### src/rtl/qemu_bus_initiator_if.sv
// Host-command, host-response and memory-bus signal bundle for
// qemu_bus_initiator.
//   cmd_*  : host -> initiator access commands (valid/ready)
//   rsp_*  : initiator -> host responses (valid/ready)
//   bus_*  : initiator <-> memory responder (req/ack, word addressed)
// Modport master is the initiator's view; slave is the host+responder view.
interface qemu_bus_initiator_if;
  logic        cmd_valid;
  logic        cmd_ready;
  logic [31:0] cmd_offset;
  logic [31:0] cmd_data;
  logic        cmd_we;

  logic        rsp_valid;
  logic        rsp_ready;
  logic [31:0] rsp_data;
  logic        rsp_we;
  logic        rsp_err;

  logic        bus_req;
  logic        bus_we;
  logic [29:0] bus_addr;
  logic [31:0] bus_wdata;
  logic        bus_ack;
  logic [31:0] bus_rdata;

  modport master (
    input  cmd_valid, cmd_offset, cmd_data, cmd_we, rsp_ready, bus_ack, bus_rdata,
    output cmd_ready, rsp_valid, rsp_data, rsp_we, rsp_err,
           bus_req, bus_we, bus_addr, bus_wdata
  );

  modport slave (
    output cmd_valid, cmd_offset, cmd_data, cmd_we, rsp_ready, bus_ack, bus_rdata,
    input  cmd_ready, rsp_valid, rsp_data, rsp_we, rsp_err,
           bus_req, bus_we, bus_addr, bus_wdata
  );
endinterface

### src/rtl/qemu_bus_initiator.sv
// Word-addressed memory access initiator.
// Buffers host commands in a FIFO, issues them one at a time on a req/ack
// bus and returns one response (read data / write completion + error) per
// command, strictly in order.
//   clock      : system clock, rising edge
//   reset_n    : asynchronous active-low reset
//   bus_if     : command, response and memory bus signals (master modport)
//   busy       : FSM active or commands queued
//   fifo_count : occupied command FIFO entries
module qemu_bus_initiator #(
  parameter int unsigned FIFO_DEPTH     = 4,
  parameter int unsigned TIMEOUT_CYCLES = 16,
  parameter logic [31:0] ERR_DATA       = 32'hFFFF_FFFF
) (
  input  logic                              clock,
  input  logic                              reset_n,
  qemu_bus_initiator_if.master              bus_if,
  output logic                              busy,
  output logic [$clog2(FIFO_DEPTH+1)-1:0]   fifo_count
);

  localparam int unsigned AW = (FIFO_DEPTH > 1) ? $clog2(FIFO_DEPTH) : 1;
  localparam int unsigned CW = $clog2(FIFO_DEPTH + 1);
  localparam int unsigned TW = $clog2(TIMEOUT_CYCLES + 1);

  localparam logic [1:0] S_IDLE = 2'd0;
  localparam logic [1:0] S_REQ  = 2'd1;
  localparam logic [1:0] S_RESP = 2'd2;

  // Entry layout: {we, word address, write data}
  logic [62:0]   entry_mem [FIFO_DEPTH];
  logic [AW-1:0] wr_ptr_q, wr_ptr_d, rd_ptr_q, rd_ptr_d;
  logic [CW-1:0] count_q, count_d;

  logic [1:0]    state_q, state_d;
  logic [TW-1:0] tmo_q, tmo_d;
  logic          bus_we_q, bus_we_d;
  logic [29:0]   bus_addr_q, bus_addr_d;
  logic [31:0]   bus_wdata_q, bus_wdata_d;
  logic [31:0]   rsp_data_q, rsp_data_d;
  logic          rsp_we_q, rsp_we_d;
  logic          rsp_err_q, rsp_err_d;

  logic          cmd_ready;
  logic          push;
  logic          pop;
  logic [62:0]   head;

  // Byte-lane bits of the offset have no meaning for whole-word accesses.
  logic          unused_offset_bits;
  assign unused_offset_bits = ^bus_if.cmd_offset[1:0];

  assign cmd_ready = (count_q != CW'(FIFO_DEPTH));
  assign push      = bus_if.cmd_valid && cmd_ready;
  assign head      = entry_mem[rd_ptr_q];

  always_ff @(posedge clock) begin
    if (push) begin
      entry_mem[wr_ptr_q] <= {bus_if.cmd_we, bus_if.cmd_offset[31:2], bus_if.cmd_data};
    end
  end

  always_comb begin
    state_d     = state_q;
    tmo_d       = tmo_q;
    bus_we_d    = bus_we_q;
    bus_addr_d  = bus_addr_q;
    bus_wdata_d = bus_wdata_q;
    rsp_data_d  = rsp_data_q;
    rsp_we_d    = rsp_we_q;
    rsp_err_d   = rsp_err_q;
    pop         = 1'b0;

    case (state_q)
      S_IDLE: begin
        if (count_q != '0) begin
          pop                                = 1'b1;
          {bus_we_d, bus_addr_d, bus_wdata_d} = head;
          tmo_d                              = '0;
          state_d                            = S_REQ;
        end
      end
      S_REQ: begin
        // An ack in the expiry cycle takes priority over the timeout.
        if (bus_if.bus_ack) begin
          rsp_data_d = bus_we_q ? '0 : bus_if.bus_rdata;
          rsp_err_d  = 1'b0;
          rsp_we_d   = bus_we_q;
          state_d    = S_RESP;
        end else if (tmo_q == TW'(TIMEOUT_CYCLES - 1)) begin
          rsp_data_d = bus_we_q ? '0 : ERR_DATA;
          rsp_err_d  = 1'b1;
          rsp_we_d   = bus_we_q;
          state_d    = S_RESP;
        end else begin
          tmo_d = tmo_q + 1'b1;
        end
      end
      S_RESP: begin
        if (bus_if.rsp_ready) state_d = S_IDLE;
      end
      default: state_d = S_IDLE;
    endcase
  end

  always_comb begin
    wr_ptr_d = push ? wr_ptr_q + 1'b1 : wr_ptr_q;
    rd_ptr_d = pop  ? rd_ptr_q + 1'b1 : rd_ptr_q;
    case ({push, pop})
      2'b10:   count_d = count_q + 1'b1;
      2'b01:   count_d = count_q - 1'b1;
      default: count_d = count_q;
    endcase
  end

  always_ff @(posedge clock or negedge reset_n) begin
    if (!reset_n) begin
      wr_ptr_q    <= '0;
      rd_ptr_q    <= '0;
      count_q     <= '0;
      state_q     <= S_IDLE;
      tmo_q       <= '0;
      bus_we_q    <= 1'b0;
      bus_addr_q  <= '0;
      bus_wdata_q <= '0;
      rsp_data_q  <= '0;
      rsp_we_q    <= 1'b0;
      rsp_err_q   <= 1'b0;
    end else begin
      wr_ptr_q    <= wr_ptr_d;
      rd_ptr_q    <= rd_ptr_d;
      count_q     <= count_d;
      state_q     <= state_d;
      tmo_q       <= tmo_d;
      bus_we_q    <= bus_we_d;
      bus_addr_q  <= bus_addr_d;
      bus_wdata_q <= bus_wdata_d;
      rsp_data_q  <= rsp_data_d;
      rsp_we_q    <= rsp_we_d;
      rsp_err_q   <= rsp_err_d;
    end
  end

  assign bus_if.cmd_ready = cmd_ready;
  assign bus_if.bus_req   = (state_q == S_REQ);
  assign bus_if.bus_we    = bus_we_q;
  assign bus_if.bus_addr  = bus_addr_q;
  assign bus_if.bus_wdata = bus_wdata_q;
  assign bus_if.rsp_valid = (state_q == S_RESP);
  assign bus_if.rsp_data  = rsp_data_q;
  assign bus_if.rsp_we    = rsp_we_q;
  assign bus_if.rsp_err   = rsp_err_q;
  assign busy             = (state_q != S_IDLE) || (count_q != '0);
  assign fifo_count       = count_q;

endmodule

### src/flat_wrapper.sv
// flat-port wrapper written by rule: the top's interface ports become plain ports
module qemu_bus_initiator_flat 
#(
  parameter int unsigned FIFO_DEPTH     = 4,
  parameter int unsigned TIMEOUT_CYCLES = 16,
  parameter logic [31:0] ERR_DATA       = 32'hFFFF_FFFF
)
  (clock, reset_n, busy, fifo_count, bus_if_cmd_valid, bus_if_cmd_offset, bus_if_cmd_data, bus_if_cmd_we, bus_if_rsp_ready, bus_if_bus_ack, bus_if_bus_rdata, bus_if_cmd_ready, bus_if_rsp_valid, bus_if_rsp_data, bus_if_rsp_we, bus_if_rsp_err, bus_if_bus_req, bus_if_bus_we, bus_if_bus_addr, bus_if_bus_wdata);
  qemu_bus_initiator_if bus_if_i ();
  input  logic clock;
  input  logic reset_n;
  output logic busy;
  output logic [$clog2(FIFO_DEPTH+1)-1:0] fifo_count;
  input wire logic [$bits(bus_if_i.cmd_valid)-1:0] bus_if_cmd_valid;
  input wire logic [$bits(bus_if_i.cmd_offset)-1:0] bus_if_cmd_offset;
  input wire logic [$bits(bus_if_i.cmd_data)-1:0] bus_if_cmd_data;
  input wire logic [$bits(bus_if_i.cmd_we)-1:0] bus_if_cmd_we;
  input wire logic [$bits(bus_if_i.rsp_ready)-1:0] bus_if_rsp_ready;
  input wire logic [$bits(bus_if_i.bus_ack)-1:0] bus_if_bus_ack;
  input wire logic [$bits(bus_if_i.bus_rdata)-1:0] bus_if_bus_rdata;
  output wire logic [$bits(bus_if_i.cmd_ready)-1:0] bus_if_cmd_ready;
  output wire logic [$bits(bus_if_i.rsp_valid)-1:0] bus_if_rsp_valid;
  output wire logic [$bits(bus_if_i.rsp_data)-1:0] bus_if_rsp_data;
  output wire logic [$bits(bus_if_i.rsp_we)-1:0] bus_if_rsp_we;
  output wire logic [$bits(bus_if_i.rsp_err)-1:0] bus_if_rsp_err;
  output wire logic [$bits(bus_if_i.bus_req)-1:0] bus_if_bus_req;
  output wire logic [$bits(bus_if_i.bus_we)-1:0] bus_if_bus_we;
  output wire logic [$bits(bus_if_i.bus_addr)-1:0] bus_if_bus_addr;
  output wire logic [$bits(bus_if_i.bus_wdata)-1:0] bus_if_bus_wdata;
  assign bus_if_i.cmd_valid = bus_if_cmd_valid;
  assign bus_if_i.cmd_offset = bus_if_cmd_offset;
  assign bus_if_i.cmd_data = bus_if_cmd_data;
  assign bus_if_i.cmd_we = bus_if_cmd_we;
  assign bus_if_i.rsp_ready = bus_if_rsp_ready;
  assign bus_if_i.bus_ack = bus_if_bus_ack;
  assign bus_if_i.bus_rdata = bus_if_bus_rdata;
  assign bus_if_cmd_ready = bus_if_i.cmd_ready;
  assign bus_if_rsp_valid = bus_if_i.rsp_valid;
  assign bus_if_rsp_data = bus_if_i.rsp_data;
  assign bus_if_rsp_we = bus_if_i.rsp_we;
  assign bus_if_rsp_err = bus_if_i.rsp_err;
  assign bus_if_bus_req = bus_if_i.bus_req;
  assign bus_if_bus_we = bus_if_i.bus_we;
  assign bus_if_bus_addr = bus_if_i.bus_addr;
  assign bus_if_bus_wdata = bus_if_i.bus_wdata;
  qemu_bus_initiator #(.FIFO_DEPTH(FIFO_DEPTH), .TIMEOUT_CYCLES(TIMEOUT_CYCLES), .ERR_DATA(ERR_DATA)) u_core (.clock(clock), .reset_n(reset_n), .bus_if(bus_if_i), .busy(busy), .fifo_count(fifo_count));
endmodule
### config.mk
export PLATFORM = ihp-sg13g2
export DESIGN_NAME = qemu_bus_initiator_flat
export DESIGN_NICKNAME = d
export VERILOG_FILES = /design/src/rtl/qemu_bus_initiator_if.sv /design/src/rtl/qemu_bus_initiator.sv /design/src/flat_wrapper.sv
export SDC_FILE = /design/constraint.sdc
export NUM_CORES = 1
export LEC_CHECK = 0
export BUFFER_PORTS_ARGS = -buffer_cell sg13g2_buf_2
export CELL_PAD_IN_SITES_DETAIL_PLACEMENT = 2
export CELL_PAD_IN_SITES_GLOBAL_PLACEMENT = 2
export CORE_ASPECT_RATIO = 0.75
export CORE_MARGIN = 24
export CORE_UTILIZATION = 44
export CTS_CLUSTER_DIAMETER = 80
export DETAILED_ROUTE_END_ITERATION = 6
export PLACE_DENSITY_LB_ADDON = 0.15
export SYNTH_ARGS = -nofsm -noshare
export SYNTH_HDL_FRONTEND = slang
export SYNTH_SLANG_ARGS = --single-unit
### constraint.sdc
create_clock -name clock -period 1.6 [get_ports clock]
set_clock_uncertainty 0.15 [all_clocks]
set_input_delay 0.32 -clock clock [delete_from_list [all_inputs] [get_ports clock]]
set_output_delay 0.32 -clock clock [all_outputs]
set_load 0.01 [all_outputs]
==> impl_results.md, run 1 <==
- Area after DPL: 32490 um2
- Iter 0 DRT Violations: 219
- Placer congestion estimate: approximately 0.57
- Mapped Cells: approximately 1000
- Residual DRC count: 0
- CORE AREA: 63290 um2
- First-pass GRT wire length: about 85000 um
- Worst Setup EP: u_core.entry_mem[0][9]$_DFFE_PP_
- Pin count of the biggest net entering global routing: 9
- Synth Warn #: 1
- DR pass1 iterations: 4
- CTS HTree Levels: 3
- Worst VDD drop: 15010 uV
- Min-Delay Path Class: in2reg
- CTS Root Cell: buf_16
- Final Max Tran Viols: 0
- Share of cells above drive strength 1: 0.2237
- Via count: 9110
- Leak Pwr: 2009 nW
- P&R area growth vs syn: 23.59%
- GRT Total Usage: 0.07977
- Die area: 91760 um2
- Detailed Route WL: 56640 um
- RSZ-0062 raised after global routing: yes
- Die Ht: 268.4 um
- Hold Fails Final Rpt: 0
- Req. time, crit path: 1.61 ns
- Mean post-synth cell area: ~29 um2
- Syn Std Cell Area: 28500 um2
- Worst setup path startpoint: u_core.fifo_count[0]$_DFFE_PN0P_
- Total congestion overflow: 0
- Most frequent cells in the layout: dfrbpq_1, mux2_1, tiehi
- Slew headroom: 0.8455
- Cts bufs inserted: 55
- HPWL Detailed: 43150 um
- R2r startpoint: u_core.fifo_count[0]$_DFFE_PN0P_
- Initial Util: 0.4503
- Row cnt: 57
- Max frequency: 655.3 MHz
- Die Wd: 341.9 um
- # diodes: 0
- CP endpoint kind: flop
- # port buffers: just over 200
- Startpoint types: flop
- Hold-fix buffers, CTS: 0
- DRT antenna net count: 0
- Commonest non-fill, non-tap cell in the layout: dfrbpq_1
- Worst-Skew Late Latency: 0.28 ns
- Vias in the first global route: approximately 11000
- Slew @ Worst Pin: slightly below 0.4 ns
- Yosys reg bits: 363
- Max-fanout violation count: 0
- Part of the cycle the worst path needs: 0.9537
- Status: finished clean
- # nets final: 1661
- Hold slack: ~0.095 ns
- Critical path arrival: roughly 1.5 ns
- Antenna violations before repair: 0
- DR vias/cell: 5.840
- Largest buffer count on any clock path: 3
- Post-route cell area: 35220 um2
- Synth cell types: 32
- WL/cell: 36.31 um
- Crit path kind: reg2reg
- CTS Sinks: 363
- Crit path max fanout: 8
- # IOs: 206
- Power, Total: 38.64 mW
- Final setup fails: 0
- FF-to-FF setup slack: 0.07 ns
- Util after Layout: 0.5565
- Register area share after synthesis: 0.6240
- PwrDens: 1097 nW/um2
- Max-cap violations: 0
- Reg-to-reg endpoint: u_core.entry_mem[0][9]$_DFFE_PP_
- Min Tclk post-route: ~1.5 ns
- R2R cell count: 6
- CTS tree: done
- Tap cells: 0
- Clk pin slew, worst setup/hold paths: 0.02 ns
==> through the flow <==
step	setup TNS [ns]	instances	setup slack (ns)
after CTS	0	1554	0.01689
after global placement	-0.01960	1497	-0.009253
after detailed placement	-0.6362	1497	-0.03553
after floorplan	0	1231	0.3230
final	0	1560	0.07410
after global routing	-0.1185	1560	-0.01500
==> synth_stat cells (all sizes together) <==
library cell,instances,share of area
a22oi,4,0.0015
nand4,1,0.00038
nand2,7,0.0018
or2,2,0.00064
nand2b,5,0.0018
mux4,63,0.084
nor3,5,0.0018
nand3b,2,0.00089
nor2b,5,0.0016
tiehi,1,0.00025
nand3,4,0.0013
buf,65,0.039
nor4,2,0.0011
mux2,317,0.20
o21ai,41,0.013
or3,1,0.00051
dfrbpq,363,0.62
nor2,8,0.0022
a21oi,36,0.011
a221oi,1,0.00051
xnor2,4,0.0020
and2,2,0.00064
inv,41,0.0079
==> cell families (layout without fill, tap and decap cells) <==
family / count (synthesis) / count (layout) / share of synthesized area
flops: 363 / 363 / 0.6240
simple gates: 44 / 44 / 0.01464
compound gates: 82 / 82 / 0.02654
mux: 380 / 380 / 0.2860
other cells: 1 / 252 / 0.0002546
buf+inv: 106 / 435 / 0.04654
xor+xnor: 4 / 4 / 0.002037
==> worst max-delay path, stage by stage, from the launching register on <==
cell      delay [ns]
dfrbpq_1        0.21
or2_1           0.14
o21ai_1         0.28
or3_2           0.21
buf_8           0.10
buf_4           0.14
mux2_1          0.18
==> final cells by class <==
type	count	area, um2
tie	252	1829
clock buffer	58	2631
fill	3403	28070
inverter	41	225.0
multi-input combinational	510	9404
sequential	363	17780
timing repair buffer	336	3351
==> report_power, final <==
part | switching [mW] | internal (mW) | total (mW)
Combinational | 4.05 | 6.52 | 10.6
Clock | 2.69 | 5.27 | 7.96
Sequential | 1.56 | 18.6 | 20.1
Total | 8.30 | 30.3 | 38.6
==> routing by layer <==
metal,wire [um],share of wire,track usage
Metal5,0,0,0
Metal4,245,0.0043,0.0002301
Metal3,26780,0.47,0.1381
Metal2,29610,0.52,0.1849
==> how the worst min path moves through the flow <==
stage	start	endpoint	slack (ns)	cells past startpoint
floorplan	u_core.tmo_q[3]$_DFFE_PN0P_	u_core.tmo_q[3]$_DFFE_PN0P_	0.13	2
global placement	u_core.bus_if.rsp_data[23]$_DFFE_PN0P_	u_core.bus_if.rsp_data[23]$_DFFE_PN0P_	0.14	2
detailed placement	u_core.bus_if.rsp_data[15]$_DFFE_PN0P_	u_core.bus_if.rsp_data[15]$_DFFE_PN0P_	0.14	2
CTS	bus_if_bus_rdata[23]	u_core.bus_if.rsp_data[23]$_DFFE_PN0P_	0.03	3
global route	bus_if_bus_rdata[12]	u_core.bus_if.rsp_data[12]$_DFFE_PN0P_	0.05	3
finish	bus_if_bus_rdata[9]	u_core.bus_if.rsp_data[9]$_DFFE_PN0P_	0.09	3
==> registers in the layout, indices dropped and copies added, names as in the netlist <==
signal                   count
u_core.entry_mem           252
u_core.bus_if.bus_wdata     32
u_core.bus_if.rsp_data      32
u_core.bus_if.bus_addr      30
u_core.tmo_q                 5
u_core.fifo_count            3
u_core.rd_ptr_q              2
u_core.state_q               2
u_core.wr_ptr_q              2
u_core.bus_if.bus_we         1
u_core.bus_if.rsp_err        1
u_core.bus_if.rsp_we         1
==> repair_timing <==
action / CTS / global route
resized for setup: 2 / 6
setup buffers: 0 / 6
setup endpoints to repair: 1 / 77
pin swaps: 0 / 3
Power figures use the tool's default switching activity.
==> run 2, diff against run 1 <==
--- a/config.mk
+++ b/config.mk
@@ -13,7 +13,7 @@
 export CORE_UTILIZATION = 44
 export CTS_CLUSTER_DIAMETER = 80
 export DETAILED_ROUTE_END_ITERATION = 6
-export PLACE_DENSITY_LB_ADDON = 0.15
+export PLACE_DENSITY = 0.88
 export SYNTH_ARGS = -nofsm -noshare
 export SYNTH_HDL_FRONTEND = slang
 export SYNTH_SLANG_ARGS = --single-unit
==> run 2 against run 1 <==
Against the previous run: clock power shrank 1%; final area shrank 0.29%; sequential power is essentially flat.
==> impl_results.md, run 2 (synthesized netlist as in run 1, its figures left out) <==
- Most frequent cells in the layout: dfrbpq_1, mux2_1, tiehi (unchanged)
- Hold slack: 0.08711 ns (was 0.09463 ns)
- Max FFs per register: 252 (unchanged)
- Hold Crit Endpoint: u_core.bus_if.rsp_err$_DFFE_PN0P_ (was u_core.bus_if.rsp_data[9]$_DFFE_PN0P_)
- Die area: 91760 um2 (unchanged)
- # port buffers: 203 (unchanged)
- # IOs: 206 (unchanged)
- # diodes: 0 (unchanged)
- DRT antenna net count: 0 (unchanged)
- Cts bufs inserted: 55 (unchanged)
- CP endpoint kind: flop (unchanged)
- Slowest cell on crit path: dfrbpq_1 (was o21ai_1)
- Row cnt: 57 (unchanged)
- Min Tclk post-route: 1.523 ns (was 1.526 ns)
- Commonest non-fill, non-tap cell in the layout: dfrbpq_1 (unchanged)
- First-pass GRT wire length: 87670 um (was 84580 um)
- Die Wd: 341.9 um (unchanged)
- Clk pin slew, worst setup/hold paths: 0.02 ns (about the same)
- RSZ-0062 raised after global routing: yes (unchanged)
- Hold-fix buffers, CTS: 0 (unchanged)
- Post-route cell area: 35120 um2 (was 35220 um2)
- Slew @ Worst Pin: 0.3132 ns (was 0.3875 ns)
- GRT busiest layer: Metal2 (unchanged)
- Via count: 9222 (was 9110)
- P&R area growth vs syn: 23.22% (was 23.59%)
- Final Max Tran Viols: 0 (unchanged)
- Final setup fails: 0 (unchanged)
- # nets final: 1664 (was 1661)
- DR vias/cell: 5.893 (was 5.840)
- Tap cells: 0 (unchanged)
- Iter 0 DRT Violations: 324 (was 219)
- Req. time, crit path: 1.60 ns (was 1.61 ns)
- Largest buffer count on any clock path: 3 (unchanged)
- Area of the multi-input gates: 9395 um2 (was 9404 um2)
- Hold path depth: 2 (was 3)
- Vias in the first global route: 10840 (was 10710)
- HPWL Detailed: 44640 um (was 43150 um)
- CTS Sinks: 363 (unchanged)
- Crit path kind: reg2reg (unchanged)
- WL/cell: 37.42 um (was 36.31 um)
- Top reg by flops: u_core.entry_mem (unchanged)
- CORE AREA: 63290 um2 (unchanged)
- Setup TNS: 0 ns (unchanged)
- Detailed Route WL: 58560 um (was 56640 um)
- Antenna violations before repair: 0 (unchanged)
- Placer congestion estimate: 0.5534 (was 0.5692)
- GRT Total Usage: 0.08227 (was 0.07977)
- Crit-path cells: or2_1 > o21ai_1 > or3_2 > buf_8 > buf_2 > mux2_1 (was or2_1 > o21ai_1 > or3_2 > buf_8 > buf_4 > mux2_1)
- R2R cell count: 6 (unchanged)
- CTS HTree Levels: 3 (unchanged)
- Die Ht: 268.4 um (unchanged)
- Part of the cycle the worst path needs: 0.9521 (was 0.9537)
- Slowest cell delay on critical path: 0.24 ns (was 0.28 ns)
- Hold path startpoint: bus_if_bus_ack (was bus_if_bus_rdata[9])
- Hold Fails Final Rpt: 0 (unchanged)
- Residual DRC count: 0 (unchanged)
- Fillers: 3380 (was 3403)
- Pin count of the biggest net entering global routing: 9 (unchanged)
- Share of cells above drive strength 1: 0.2204 (was 0.2237)
- FF-to-FF setup slack: 0.08 ns (was 0.07 ns)
- Slew headroom: 0.8751 (was 0.8455)
- Max frequency: 656.4 MHz (was 655.3 MHz)
- Startpoint types: flop (unchanged)
- Leak Pwr: 2017 nW (was 2009 nW)
- Reg-to-reg endpoint: u_core.entry_mem[0][32]$_DFFE_PP_ (was u_core.entry_mem[0][9]$_DFFE_PP_)
- PwrDens: 1102 nW/um2 (was 1097 nW/um2)
- Initial Util: 0.4503 (unchanged)
- Critical path arrival: 1.52 ns (was 1.53 ns)
- Min-Delay Path Class: in2reg (unchanged)
- Max-cap violations: 0 (unchanged)
- GR Layer Usage Metal4: 0 (was 0.0002301)
- Crit path max fanout: 8 (unchanged)
- CTS tree: done (unchanged)
- Area after DPL: 32470 um2 (was 32490 um2)
- Metal3 Usage GRT: 0.1284 (was 0.1381)
- Status: finished clean (unchanged)
- Worst VDD drop: 17990 uV (was 15010 uV)
- R2r startpoint: u_core.fifo_count[0]$_DFFE_PN0P_ (unchanged)
- CTS Root Cell: buf_16 (unchanged)
- DR pass1 iterations: 4 (unchanged)
- Worst-Skew Late Latency: 0.27 ns (was 0.28 ns)
- Reg area: 17780 um2 (unchanged)
- Grt Metal2 use: 0.2085 (was 0.1849)
- Total congestion overflow: 0 (unchanged)
- Max-fanout violation count: 0 (unchanged)
-- run 2: cell types whose count changed in the layout (fill, tap and decap cells not counted), sizes merged --
cell,delta
buf,+2
inv,+3
-- run 2: how the worst max path moves through the flow --
stage	from	to	slack (ns)	cells after the start
final	u_core.fifo_count[0]$_DFFE_PN0P_	u_core.entry_mem[0][32]$_DFFE_PP_	0.08	6
after global routing	u_core.fifo_count[1]$_DFFE_PN0P_	u_core.entry_mem[3][41]$_DFFE_PP_	-0.02	6
after CTS	u_core.fifo_count[1]$_DFFE_PN0P_	u_core.entry_mem[1][39]$_DFFE_PP_	0.02	7
after detailed placement	bus_if_cmd_valid	u_core.entry_mem[2][46]$_DFFE_PP_	0.02	7
after global placement	bus_if_cmd_valid	u_core.entry_mem[2][46]$_DFFE_PP_	0.05	7
after floorplan	u_core.fifo_count[0]$_DFFE_PN0P_	u_core.entry_mem[0][10]$_DFFE_PP_	0.32	7
-- run 2: cell type report --
cell class | count | share of cell area
Sequential cell | 363 | 0.5064
Multi-Input combinational cell | 510 | 0.2675
Timing Repair Buffer | 339 | 0.09346
Clock buffer | 57 | 0.07362
Tie cell | 252 | 0.05208
Inverter | 41 | 0.006406
Clock inverter | 3 | 0.0005683
-- run 2: per-layer routing --
metal / routed length [um] / up-vias
Metal5: 0 / -
Metal3: 24940 / 40
Metal2: 33310 / 4345
Metal4: 310 / 0
Metal1: - / 4837
-- run 2: worst max-delay path: cells and delay by family (launching register included) --
family | cells | cell delay [ns]
AO/OA/AOI/OAI | 1 | 0.20
AND/OR/NAND/NOR | 2 | 0.34
multiplexers | 1 | 0.19
flip-flops | 1 | 0.24
buffers and inverters | 2 | 0.26
-- run 2: power by group --
| group | total [mW] | switching [mW] | internal (mW) |
|---|---|---|---|
| Sequential | 20.2 | 1.67 | 18.6 |
| Clock | 7.86 | 2.68 | 5.19 |
| Combinational | 10.6 | 4.10 | 6.51 |
-- run 2: what timing repair did --
item                                    CTS  global route
gates resized for setup                   0             5
endpoints found under the setup margin    0            39
setup buffers                             0             3
-- run 2: through the flow --
stage / total power, mW / util / worst slack [ns] / std cells
floorplan: 27.53 / - / 0.3230 / 1231
global placement: 30.45 / 0.5130 / 0.04838 / 1502
detailed placement: 30.97 / 0.5130 / 0.01588 / 1502
CTS: 39.04 / 0.5541 / 0.02150 / 1562
global route: 40.39 / 0.5549 / -0.01962 / 1565
finish: 38.71 / 0.5549 / 0.07662 / 1565
==> run 3, diff against run 2 <==
--- a/config.mk
+++ b/config.mk
@@ -10,10 +10,11 @@
 export CELL_PAD_IN_SITES_GLOBAL_PLACEMENT = 2
 export CORE_ASPECT_RATIO = 0.75
 export CORE_MARGIN = 24
-export CORE_UTILIZATION = 44
+export CORE_UTILIZATION = 40
 export CTS_CLUSTER_DIAMETER = 80
 export DETAILED_ROUTE_END_ITERATION = 6
-export PLACE_DENSITY = 0.88
+export GPL_ROUTABILITY_DRIVEN = 0
+export PLACE_DENSITY = 0.84
 export SYNTH_ARGS = -nofsm -noshare
 export SYNTH_HDL_FRONTEND = slang
 export SYNTH_SLANG_ARGS = --single-unit
==> constraint.sdc (replaced) <==
create_clock -name clock -period 1.4 [get_ports clock]
set_clock_uncertainty 0.15 [all_clocks]
set_input_delay 0.28 -clock clock [delete_from_list [all_inputs] [get_ports clock]]
set_output_delay 0.28 -clock clock [all_outputs]
set_load 0.01 [all_outputs]
==> run 3 against run 2 <==
Against the previous run: count of clock-buffer cells in the layout up 1; first-iteration DRC count down 12%; core utilization down 4.0 points; hold slack worse by 0.032 ns; critical path depth unchanged; final area up 2.5%; critical path type unchanged; largest power group unchanged; highest routed layer unchanged.
==> impl_results.md, run 3 (synthesized netlist as in run 1, its figures left out) <==
- Worst VDD drop: 15870 uV (was 17990 uV)
- Req. time, crit path: 1.41 ns (was 1.60 ns)
- PwrDens: 1250 nW/um2 (was 1102 nW/um2)
- RSZ-0062 raised after global routing: yes (unchanged)
- Slowest cell delay on critical path: 0.20 ns (was 0.24 ns)
- Status: finished clean (unchanged)
- FF-to-FF setup slack: 0.03 ns (was 0.08 ns)
- Max FFs per register: 252 (unchanged)
- CTS tree: done (unchanged)
- Hold-fix buffers, CTS: 0 (unchanged)
- Top reg by flops: u_core.entry_mem (unchanged)
- Antenna violations before repair: 0 (unchanged)
- Initial Util: 0.4078 (was 0.4503)
- Commonest non-fill, non-tap cell in the layout: dfrbpq_1 (unchanged)
- Final setup fails: 0 (unchanged)
- Crit-path cells: buf_4 > nor3_2 > nor2b_1 > buf_2 > buf_2 > mux2_1 (was or2_1 > o21ai_1 > or3_2 > buf_8 > buf_2 > mux2_1)
- Largest buffer count on any clock path: 3 (unchanged)
- Critical path arrival: 1.38 ns (was 1.52 ns)
- Crit path kind: reg2reg (unchanged)
- WL/cell: 36.36 um (was 37.42 um)
- Worst path most repeated cell: buf_2
- R2r startpoint: u_core.fifo_count[0]$_DFFE_PN0P_ (unchanged)
- P&R area growth vs syn: 26.36% (was 23.22%)
- Slowest cell on crit path: dfrbpq_2 (was dfrbpq_1)
- Iter 0 DRT Violations: 284 (was 324)
- Startpoint types: flop (unchanged)
- Tap cells: 0 (unchanged)
- Die Ht: 279.2 um (was 268.4 um)
- Clk pin slew, worst setup/hold paths: 0.02 ns (about the same)
- Util after Layout: 0.5153 (was 0.5549)
- DR pass1 iterations: 5 (was 4)
- Final Max Tran Viols: 0 (unchanged)
- Worst setup path startpoint: u_core.fifo_count[0]$_DFFE_PN0P_ (unchanged)
- Vias in the first global route: 10800 (was 10840)
- CTS Sinks: 363 (unchanged)
- DR vias/cell: 5.807 (was 5.893)
- Min-Delay Path Class: in2reg (unchanged)
- Critical path's top delay family: buffers and inverters (was simple AND/OR/NAND/NOR gates)
- Hold Crit Endpoint: u_core.bus_if.rsp_data[6]$_DFFE_PN0P_ (was u_core.bus_if.rsp_err$_DFFE_PN0P_)
- # diodes: 0 (unchanged)
- Residual DRC count: 0 (unchanged)
- Max-fanout violation count: 0 (unchanged)
- Reg-to-reg endpoint: u_core.bus_if.bus_addr[29]$_DFFE_PN0P_ (was u_core.entry_mem[0][32]$_DFFE_PP_)
- Row cnt: 60 (was 57)
- Pin count of the biggest net entering global routing: 9 (unchanged)
- Slew headroom: 0.8989 (was 0.8751)
- Most frequent cells in the layout: dfrbpq_1, mux2_1, tiehi (unchanged)
- Hold Fails Final Rpt: 0 (unchanged)
- R2R cell count: 6 (unchanged)
- CTS HTree Levels: 3 (unchanged)
- # port buffers: 203 (unchanged)
- Die Wd: 356.2 um (was 341.9 um)
- CTS Root Cell: buf_16 (unchanged)
- Hold slack: 0.05524 ns (was 0.08711 ns)
- Max-cap violations: 0 (unchanged)
- Crit path max fanout: 8 (unchanged)
- Die area: 99450 um2 (was 91760 um2)
- Worst-Skew Late Latency: 0.28 ns (was 0.27 ns)
- CORE AREA: 69890 um2 (was 63290 um2)
- Hold path startpoint: bus_if_bus_rdata[6] (was bus_if_bus_ack)
- HPWL Detailed: 44290 um (was 44640 um)
- Part of the cycle the worst path needs: 0.9780 (was 0.9521)
- Leak Pwr: 2393 nW (was 2017 nW)
- CP endpoint kind: flop (unchanged)
- Slew @ Worst Pin: 0.2535 ns (was 0.3132 ns)
- Via count: 9222 (unchanged)
- # nets final: 1689 (was 1664)
- Worst path bufs/invs: 3 (was 2)
- GRT Total Usage: 0.07460 (was 0.08227)
- Detailed Route WL: 57740 um (was 58560 um)
- Cts bufs inserted: 55 (unchanged)
- DRT antenna net count: 0 (unchanged)
- Total congestion overflow: 0 (unchanged)
- Max frequency: 730.4 MHz (was 656.4 MHz)
- Share of cells above drive strength 1: 0.2431 (was 0.2204)
- # IOs: 206 (unchanged)
- Hold path depth: 3 (was 2)
- Min Tclk post-route: 1.369 ns (was 1.523 ns)
- First-pass GRT wire length: 85640 um (was 87670 um)
[run 3: changes by cell type in the layout (fill, tap and decap cells not counted), moves of 3 or more]
cell      change
buf_4         +5
dfrbpq_2      +3
dfrbpq_1      -3
buf_2         +4
buf_1        -13
buf_16        +8
buf_8        +22
inv_2         -3
[run 3: stage by stage]
step	worst slack, ns	cells	TNS, ns	power (mW)	instance area, um2
floorplan	0.1230	1231	0	31.47	30320
global placement	-0.05415	1521	-3.512	35.35	33080
detailed placement	-0.1202	1521	-13.09	35.90	33080
CTS	-0.03753	1581	-0.3499	45.28	35800
global route	-0.09633	1588	-3.337	47.01	36010
finish	0.03086	1588	0	45.01	36010
[run 3: how the worst max path moves through the flow]
stage | endpoint | slack, ns | depth (start not counted)
floorplan | u_core.entry_mem[0][10]$_DFFE_PP_ | 0.12 | 7
global placement | u_core.entry_mem[2][10]$_DFFE_PP_ | -0.05 | 7
detailed placement | u_core.entry_mem[2][10]$_DFFE_PP_ | -0.12 | 7
CTS | busy | -0.04 | 5
global route | u_core.bus_if.bus_addr[29]$_DFFE_PN0P_ | -0.1 | 5
finish | u_core.bus_if.bus_addr[29]$_DFFE_PN0P_ | 0.03 | 6
[run 3: report_power, final]
group | switching, mW | internal (mW) | total (mW)
logic | 4.73 | 8.10 | 12.8
registers | 1.85 | 21.2 | 23.1
clock network | 3.10 | 6.02 | 9.12
[run 3: cell type report]
class / count / area (um2)
tie cells: 252 / 1829
repair buffers: 364 / 4133
flip-flops and latches: 363 / 17790
multi-input cells: 510 / 9404
clock buffers: 58 / 2631
inverters: 41 / 228.6
fillers: 3871 / 33880
[run 3: layer usage]
metal   up-vias  wire length (um)  track usage
Metal5        -                 0            0
Metal4        0                96            0
Metal3       21             26230       0.1267
Metal2     4302             31410       0.1766
Metal1     4899                 -            -
[run 3: repair_timing]
item	4_1_cts	5_1_grt
pin swaps	3	8
setup buffers	2	7
setup endpoints to repair	78	231
hold endpoints to repair	0	0
gates resized for setup	13	17
[run 3: worst reg2reg max path, stage delays in order, from the launching register on]
cell      delay (ns)
dfrbpq_2        0.20
buf_4           0.11
nor3_2          0.05
nor2b_1         0.17
buf_2           0.20
buf_2           0.19
mux2_1          0.19
